$ cat config.mk
export PLATFORM = ihp-sg13g2
export DESIGN_NAME = polyphase_interpolator_tdm
export DESIGN_NICKNAME = d
export VERILOG_FILES = /design/src/rtl/polyphase_interpolator_tdm.sv
export SDC_FILE = /design/constraint.sdc
export NUM_CORES = 2
export LEC_CHECK = 0
export CORE_MARGIN = 30
export CORE_UTILIZATION = 25
export CTS_CLUSTER_DIAMETER = 150
export DETAILED_ROUTE_END_ITERATION = 8
export DONT_BUFFER_PORTS = 1
export PLACE_DENSITY_LB_ADDON = 0.08
export SLEW_MARGIN = 5
export SYNTH_ARGS = -nofsm -noshare
export SYNTH_HDL_FRONTEND = slang
export SYNTH_SLANG_ARGS = --single-unit
export TNS_END_PERCENT = 10
$ cat constraint.sdc
create_clock -name aclk -period 12.4 [get_ports aclk]
set_input_delay 1.24 -clock aclk [delete_from_list [all_inputs] [get_ports aclk]]
set_output_delay 1.24 -clock aclk [all_outputs]
set_load 0.05 [all_outputs]
$ cat src/rtl/polyphase_interpolator_tdm.sv
// Runtime-rate polyphase interpolator built around one time-multiplexed MAC.
// Each input sample (and each tail-flush zero) yields rate_q outputs; every
// output is one SUB_LENGTH-tap dot product of the delay line with one phase
// of the prototype filter.
//
// state | meaning
// IDLE  | waiting for an input sample, data_in_tready=1
// MAC   | SUB_LENGTH product cycles plus pipeline drain into acc
// OUT   | result presented on data_out_*, held until handshake
// FLUSH | shift a zero into the delay line to push out the filter tail
module polyphase_interpolator_tdm #(
  parameter int NUMBER_TAPS       = 32,
  parameter int MAX_RATE          = 8,
  parameter int DATA_IN_WIDTH     = 16,
  parameter int DATA_OUT_WIDTH    = 16,
  parameter int COEFFICIENT_WIDTH = 16,
  parameter int OUTPUT_SHIFT      = 15
) (
  input  logic                                  aclk,
  input  logic                                  aresetn,
  input  logic [$clog2(MAX_RATE):0]             rate,
  input  logic [DATA_IN_WIDTH-1:0]              data_in_tdata,
  input  logic                                  data_in_tvalid,
  input  logic                                  data_in_tlast,
  output logic                                  data_in_tready,
  output logic [DATA_OUT_WIDTH-1:0]             data_out_tdata,
  output logic                                  data_out_tvalid,
  output logic                                  data_out_tlast,
  input  logic                                  data_out_tready,
  input  logic                                  coeffs_wren,
  input  logic [$clog2(NUMBER_TAPS)-1:0]        coeffs_addr,
  input  logic [COEFFICIENT_WIDTH-1:0]          coeffs_wdata,
  output logic                                  busy
);

  localparam int SUB_LENGTH = NUMBER_TAPS / MAX_RATE;
  localparam int ACC_W      = DATA_IN_WIDTH + COEFFICIENT_WIDTH + $clog2(NUMBER_TAPS);
  localparam int PROD_W     = DATA_IN_WIDTH + COEFFICIENT_WIDTH;
  localparam int ADDR_W     = $clog2(NUMBER_TAPS);
  localparam int PH_W       = $clog2(MAX_RATE);
  localparam int RATE_W     = PH_W + 1;
  localparam int CNT_W      = $clog2(SUB_LENGTH + 2);
  localparam int TAP_W      = (SUB_LENGTH > 1) ? $clog2(SUB_LENGTH) : 1;

  localparam logic signed [ACC_W-1:0] RND     = ACC_W'(1) <<< (OUTPUT_SHIFT - 1);
  localparam logic signed [ACC_W-1:0] OUT_MAX = {{(ACC_W-DATA_OUT_WIDTH+1){1'b0}}, {(DATA_OUT_WIDTH-1){1'b1}}};
  localparam logic signed [ACC_W-1:0] OUT_MIN = {{(ACC_W-DATA_OUT_WIDTH+1){1'b1}}, {(DATA_OUT_WIDTH-1){1'b0}}};

  typedef enum logic [1:0] {S_IDLE, S_MAC, S_OUT, S_FLUSH} state_t;

  state_t                              state_q, state_d;
  logic signed [DATA_IN_WIDTH-1:0]     x_q [SUB_LENGTH];
  logic signed [DATA_IN_WIDTH-1:0]     x_d [SUB_LENGTH];
  logic signed [COEFFICIENT_WIDTH-1:0] coef_q [NUMBER_TAPS];
  logic signed [COEFFICIENT_WIDTH-1:0] coef_d [NUMBER_TAPS];
  logic signed [ACC_W-1:0]             acc_q, acc_d;
  logic signed [PROD_W-1:0]            prod_q, prod_d;
  logic                                prod_v_q, prod_v_d;
  logic [CNT_W-1:0]                    cnt_q, cnt_d;
  logic [PH_W-1:0]                     phase_q, phase_d;
  logic [RATE_W-1:0]                   rate_q, rate_d;
  logic                                first_q, first_d;
  logic                                last_q, last_d;
  logic [CNT_W-1:0]                    flush_left_q, flush_left_d;

  logic [TAP_W-1:0]        tap_idx;
  logic [ADDR_W-1:0]       coef_addr;
  logic                    last_phase;
  logic [RATE_W-1:0]       rate_clamped;
  logic signed [ACC_W-1:0] rounded, shifted;
  logic [DATA_OUT_WIDTH-1:0] sat_out;

  // Coefficient store: write port only, deliberately untouched by reset.
  always_comb begin
    coef_d = coef_q;
    if (coeffs_wren) coef_d[coeffs_addr] = coeffs_wdata;
  end

  // Coefficient store register (no reset).
  always_ff @(posedge aclk) begin
    coef_q <= coef_d;
  end

  // Tap/phase address decode, rate clamping and phase-end detect.
  always_comb begin
    tap_idx   = cnt_q[TAP_W-1:0];
    coef_addr = ADDR_W'(int'(cnt_q) * MAX_RATE + int'(phase_q));
    last_phase = (RATE_W'(phase_q) == (rate_q - RATE_W'(1)));
    if (rate == '0)                         rate_clamped = RATE_W'(1);
    else if (rate > RATE_W'(MAX_RATE))      rate_clamped = RATE_W'(MAX_RATE);
    else                                    rate_clamped = rate;
  end

  // Next-state and datapath update.
  always_comb begin
    state_d      = state_q;
    x_d          = x_q;
    acc_d        = acc_q;
    prod_d       = prod_q;
    prod_v_d     = 1'b0;
    cnt_d        = cnt_q;
    phase_d      = phase_q;
    rate_d       = rate_q;
    first_d      = first_q;
    last_d       = last_q;
    flush_left_d = flush_left_q;
    case (state_q)
      S_IDLE: begin
        if (data_in_tvalid) begin
          x_d[0] = data_in_tdata;
          for (int k = 1; k < SUB_LENGTH; k++) x_d[k] = x_q[k-1];
          phase_d = '0;
          cnt_d   = '0;
          acc_d   = '0;
          state_d = S_MAC;
          if (first_q) begin
            rate_d  = rate_clamped;
            first_d = 1'b0;
          end
          if (data_in_tlast) begin
            last_d       = 1'b1;
            flush_left_d = CNT_W'(SUB_LENGTH - 1);
          end
        end
      end
      S_MAC: begin
        // One registered product stage: acc trails the product by a cycle,
        // so the count runs two past the last tap before the result is final.
        if (prod_v_q) acc_d = acc_q + ACC_W'(prod_q);
        if (cnt_q < CNT_W'(SUB_LENGTH)) begin
          prod_d   = x_q[tap_idx] * coef_q[coef_addr];
          prod_v_d = 1'b1;
        end
        if (cnt_q == CNT_W'(SUB_LENGTH + 1)) state_d = S_OUT;
        else                                 cnt_d   = cnt_q + CNT_W'(1);
      end
      S_OUT: begin
        if (data_out_tready) begin
          if (!last_phase) begin
            phase_d = phase_q + PH_W'(1);
            cnt_d   = '0;
            acc_d   = '0;
            state_d = S_MAC;
          end else if (last_q && (flush_left_q != '0)) begin
            flush_left_d = flush_left_q - CNT_W'(1);
            state_d      = S_FLUSH;
          end else begin
            state_d = S_IDLE;
            if (last_q) begin
              for (int k = 0; k < SUB_LENGTH; k++) x_d[k] = '0;
              last_d  = 1'b0;
              first_d = 1'b1;
            end
          end
        end
      end
      S_FLUSH: begin
        x_d[0] = '0;
        for (int k = 1; k < SUB_LENGTH; k++) x_d[k] = x_q[k-1];
        phase_d = '0;
        cnt_d   = '0;
        acc_d   = '0;
        state_d = S_MAC;
      end
      default: state_d = S_IDLE;
    endcase
  end

  // Control and datapath registers.
  always_ff @(posedge aclk or negedge aresetn) begin
    if (!aresetn) begin
      state_q      <= S_IDLE;
      for (int k = 0; k < SUB_LENGTH; k++) x_q[k] <= '0;
      acc_q        <= '0;
      prod_q       <= '0;
      prod_v_q     <= 1'b0;
      cnt_q        <= '0;
      phase_q      <= '0;
      rate_q       <= RATE_W'(1);
      first_q      <= 1'b1;
      last_q       <= 1'b0;
      flush_left_q <= '0;
    end else begin
      state_q      <= state_d;
      x_q          <= x_d;
      acc_q        <= acc_d;
      prod_q       <= prod_d;
      prod_v_q     <= prod_v_d;
      cnt_q        <= cnt_d;
      phase_q      <= phase_d;
      rate_q       <= rate_d;
      first_q      <= first_d;
      last_q       <= last_d;
      flush_left_q <= flush_left_d;
    end
  end

  // Round half-up, arithmetic shift, saturate to the output width.
  always_comb begin
    rounded = acc_q + RND;
    shifted = rounded >>> OUTPUT_SHIFT;
    if (shifted > OUT_MAX)      sat_out = OUT_MAX[DATA_OUT_WIDTH-1:0];
    else if (shifted < OUT_MIN) sat_out = OUT_MIN[DATA_OUT_WIDTH-1:0];
    else                        sat_out = shifted[DATA_OUT_WIDTH-1:0];
  end

  assign data_in_tready  = (state_q == S_IDLE);
  assign data_out_tvalid = (state_q == S_OUT);
  assign data_out_tdata  = sat_out;
  assign data_out_tlast  = (state_q == S_OUT) && last_q && (flush_left_q == '0) && last_phase;
  assign busy            = (state_q != S_IDLE);

endmodule

# Word-level counts from Yosys, hierarchy flattened
# Cells that the tools add are included.
[totals] register_bits=663 mem_bits_ro=0 elab_cells=161 out_inout_bits=20 latch_bits=0 ram_bits=0 n_memories=0
[classes] addsub=7 reduce_logical=22 bitwise_logic=3 n_mul=1 shift=0 mux=58 order_cmp=8 eq_ne=16 div=0
[op_table] cell="bitwise mux 512 bit" count=1
[op_table] cell="2-to-1 mux 64 bit" count=5
[op_table] cell="case mux 64 bit (3 select lines)" count=1
[op_table] cell="2-to-1 mux 37 bit" count=4
[op_table] cell="case mux 37 bit (4 select lines)" count=1
[op_table] cell="2-to-1 mux 16 bit" count=7
[op_table] cell="binary-select mux 16 bit (select 5 bit)" count=1
[op_table] cell="demux 16 bit (select 5 bit)" count=1
[op_table] cell="adder 37 x 16 -> 37 bit (second input constant)" count=1
[op_table] cell="adder 37 x 32 -> 37 bit" count=1
[op_table] cell="2-to-1 mux 3 bit" count=11
[op_table] cell="binary-select mux 16 bit (select 2 bit)" count=1
[op_table] cell="multiplier 16 x 16 -> 32 bit" count=1
[op_table] cell="AND reduction 6 bit" count=4
[op_table] cell="greater-than comparator 22 x 16 -> 1 bit (second input constant)" count=1
[op_table] cell="less-than comparator 22 x 16 -> 1 bit (second input constant)" count=1
[op_table] cell="!= test 2 bit (second input constant)" count=7
[op_table] cell=">= comparator 6 bit (second input constant)" count=2
[op_table] cell="2-to-1 mux 1 bit" count=12
[op_table] cell="inverter 5 -> 6 bit" count=2
[op_table] cell="case mux 3 bit (4 select lines)" count=1
[op_table] cell="AND reduction 4 bit" count=3
[op_table] cell="2-to-1 mux 2 bit" count=5
[op_table] cell="case mux 3 bit (3 select lines)" count=1
[op_table] cell="other kinds (26)" count=40

# Depth between registers and ports, before layout
[depth] word_depth=6 ltp_mapped=47 mapped_depth_nobuf=32

# Worst setup path before layout
# Ideal clock, no wire load.
[synth_timing] kind="register to register" startpoint="register phase_q[0]" endpoint="register prod_q[31]" slack_ns=7.561 stages_incl_launch_ff=45 arrival_ns=4.711 n_path_buf=12 path_cell_list="dfrbpq_1 -> buf_8 -> buf_16 -> buf_8 -> mux2_1 -> nor2_1 -> nor4_2 -> mux4_1 -> buf_4 -> buf_8 -> a221oi_1 -> or3_1 -> a22oi_1 -> nand2b_1 -> buf_4 -> xnor2_1 -> xnor2_1 -> mux2_1 -> (+9 left out) -> a221oi_1 -> buf_2 -> o21ai_1 -> nand3_1 -> nand3_1 -> nand3_1 -> buf_4 -> a221oi_1 -> or3_1 -> buf_8 -> a221oi_1 -> nand3b_1 -> a22oi_1 -> a21o_2 -> o21ai_1 -> o21ai_1 -> xnor2_1 -> o21ai_1"
[synth_via] elab_chain_cells=6
[synth_rtl] item="start, declared" line="60" rtl="logic [PH_W-1:0] phase_q, phase_d;"
[synth_rtl] item="start signal, assigned" line="190" rtl="phase_q <= phase_d;"
[synth_rtl] item="adder 5 x 3 -> 5 bit" line="87" rtl="coef_addr = ADDR_W'(int'(cnt_q) * MAX_RATE + int'(phase_q));"
[synth_rtl] item="inverter 5 -> 6 bit (implied by the code)" line="131" rtl="prod_d = x_q[tap_idx] * coef_q[coef_addr];"
[synth_rtl] item="binary-select mux 16 bit (select 5 bit)" line="131"
[synth_rtl] item="2-to-1 mux 16 bit (implied by the code) (2 in series)" line="131"
[synth_rtl] item="multiplier 16 x 16 -> 32 bit" line="131"
[synth_rtl] item="end signal, assigned" line="187" rtl="prod_q <= prod_d;"
[synth_rtl] item="end, declared" line="57" rtl="logic signed [PROD_W-1:0] prod_q, prod_d;"
# Every way passes these cells. The select of a mux whose other input is x is not followed.
# A chain may end at the register's enable or synchronous reset.

# Worst setup path after layout
# Ends and elaborated chain as after synthesis.

==> flow_summary.ini <==
[run_status]
status = finished, violations left
violations = max-fanout violations

[die]
fp-row-count = 153
nWellTaps = 0
die_w_um = 642
coreArea_um2 = 336000
start_util_pct = 25.2
boundaryPins = 67
die_area_um2 = 412000
die_y_um = 642

[clock_tree]
post_cts_resized = 0
clk_path_buf_depth = 3
hold_buffers = 0
clkSlewWorstSetupHoldPaths_ps = 30
htreeDepth = 4
numCtsBuffers = 101
postCtsSetupRepairBufs = 0
clock_latency_ps = 390
cts_root_buf = buf_16
cts_tree = built
clock_sinks = 663

[drt]
post-route-drc-count = 0
drtIter0Drc = 1383
vias_per_cell = 6.21
wire_per_inst_um = 36.3
wl_metal3_um = 93300
metal4WireLength_um = 1570
routed_wl_um = 201000
wl_metal2_um = 106000
via_count = 34400
ant_nets = 0
dr.pass1.iters = 5

[critical_path]
critical_path_class = register to register
cp.required_ps = 12660
slowest_delay_ps = 410
cp_slowest_cell = nor4_2
cp-start-kind = register
worstPathMaxFanout = 8
path_buf_inv = 7
path_common_cell = buf_1
crit_family = simple AND/OR/NAND/NOR gates
endpoint_kind = register
worstPathArrival_ps = 7740

[synthesis]
ys.flop_type = dfrbpq_1
post-synth-top-count-cell = mux2_1
synth_top_area_cell = dfrbpq_1
synthTopCellsByCount = mux2_1 (696), dfrbpq_1 (663), nand2_1 (487), nor2_1 (466), xnor2_1 (439)
synth.area.top_cells = dfrbpq_1 (38%), mux2_1 (15%), xnor2_1 (7.5%)
ys_ff_latch = 663
synthCells = 5122
syn_area_um2 = 84700
ys_seq_area_share_pct = 38.3
syn_area_per_cell_um2 = 16.5
synth_top_area_share_pct = 38.3
synthDistinctLibCells = 42
ys_warn_count = 1

[sta]
worst_clock_skew_ps = 27.7
period_minus_slack_ps = 7480
final_hold_viol_count = 0
worst_pin_slew_ps = 885
slew-limit-headroom_pct = 64.7
drv_slew = 0
max_freq_mhz = 134
whs_ps = 291
drv_fanout = 1
setup_violations = 0
setup_tns_ps = 0
rsz0062_at_grt = false
fin_crit_sh_pct = 60.4

[grt]
grt_max_degree = 152
grt_usage_pct = 6.14
grt_first_pass_wirelength_um = 288000
overflow = 0
grt_pass1_vias = 36000
antenna_found_initial = 2

[layout]
final_cells = 5530
stdcell_area_um2 = 89900
fin_nets = 5530
drive_above_1_share_pct = 2.91
area_growth_pct = 6.14

[place]
dp_hpwl_um = 154000
gp_congestion = 0.465
dp_cells = 5380
numPortBuffers = 0
place_area_um2 = 84600

[min_path]
hp-class = register to register

[run]
drv_cap = 0
==> per-stage QoR <==
stage               utilization [%]  worst slack [ps]
floorplan                         -              7560
global placement               25.1              4830
detailed placement             25.1              4650
CTS                            26.7              4730
global route                   26.7              4050
finish                         26.7              4920
==> registers in the layout (all words and copies together), names as in the netlist <==
register / cells
coef_q: 512
x_q: 64
acc_q: 37
prod_q: 32
rate_q: 4
cnt_q: 3
flush_left_q: 3
phase_q: 3
state_q: 2
first_q: 1
last_q: 1
prod_v_q: 1
==> cell families after synthesis <==
| logic type | Yosys count | share of synthesized area [%] |
|---|---|---|
| AO/OA/AOI/OAI | 870 | 10.4 |
| buffers and inverters | 743 | 8.41 |
| other | 1 | 0.00857 |
| flip-flops | 663 | 38.3 |
| XOR/XNOR | 566 | 9.70 |
| AND/OR/NAND/NOR | 1511 | 15.0 |
| multiplexers | 768 | 18.1 |
==> final cells by class <==
type | instances | area (µm²)
Tie cell | 512 | 3720
Timing Repair Buffer | 333 | 2420
Fill cell | 22700 | 247000
Sequential cell | 663 | 32500
Multi-Input combinational cell | 3715 | 45100
Antenna cell | 33 | 180
Clock buffer | 114 | 5150
Inverter | 157 | 855
Clock inverter | 3 | 21.8
==> layout by cell type (no fill, tap or decap), types with 7 or more instances in the layout <==
master,n
nor2_1,466
and2_1,94
nand3_1,59
xor2_1,127
nand2_1,487
a21oi_1,215
o21ai_1,372
mux4_1,72
mux2_1,696
a21oi_2,7
dfrbpq_1,663
tiehi,512
or4_1,16
nor2b_1,53
or2_1,47
nor4_1,13
nand4_1,38
a21o_1,80
buf_1,333
or3_1,39
and3_1,8
inv_1,159
antennanp,33
xnor2_1,439
a221oi_1,61
nand2b_1,97
nand3b_1,9
a22oi_1,134
nor3_1,42
nor4_2,23
buf_16,113
==> worst register-to-register path: cells and delay by family, from the launching register on <==
kind / cells / stage delay [ps]
AND/OR/NAND/NOR: 15 / 2710
buffers and inverters: 7 / 1870
AO/OA/AOI/OAI: 11 / 1680
XOR/XNOR: 3 / 440
multiplexers: 2 / 430
flip-flops: 1 / 240
==> routing by layer <==
| metal | share of wire [%] | global-route usage, % | vias to the layer above |
|---|---|---|---|
| Metal4 | 0.78 | 0.0415 | 0 |
| Metal3 | 46 | 10.5 | 231 |
| Metal1 | - | - | 18100 |
| Metal2 | 53 | 14.3 | 16000 |
| Metal5 | 0 | 0 | - |
==> path summary, 6_finish.rpt <==
check / from / end / slack, ps / depth (start not counted)
max in group asynchronous: aresetn / acc_q[23] / 11240 / 0
setup reg to reg: phase_q[0] / prod_q[31] / 4920 / 38
hold / removal: flush_left_q[2] / flush_left_q[2] / 290 / 1
setup / recovery: phase_q[0] / prod_q[31] / 4920 / 38
hold reg to reg: flush_left_q[2] / flush_left_q[2] / 290 / 1
min in group asynchronous: aresetn / acc_q[5] / 1010 / 0
Power is left out: the tool's default activity adds up to more than one toggle a clock period on the data nets, which glitch-free logic cannot reach.
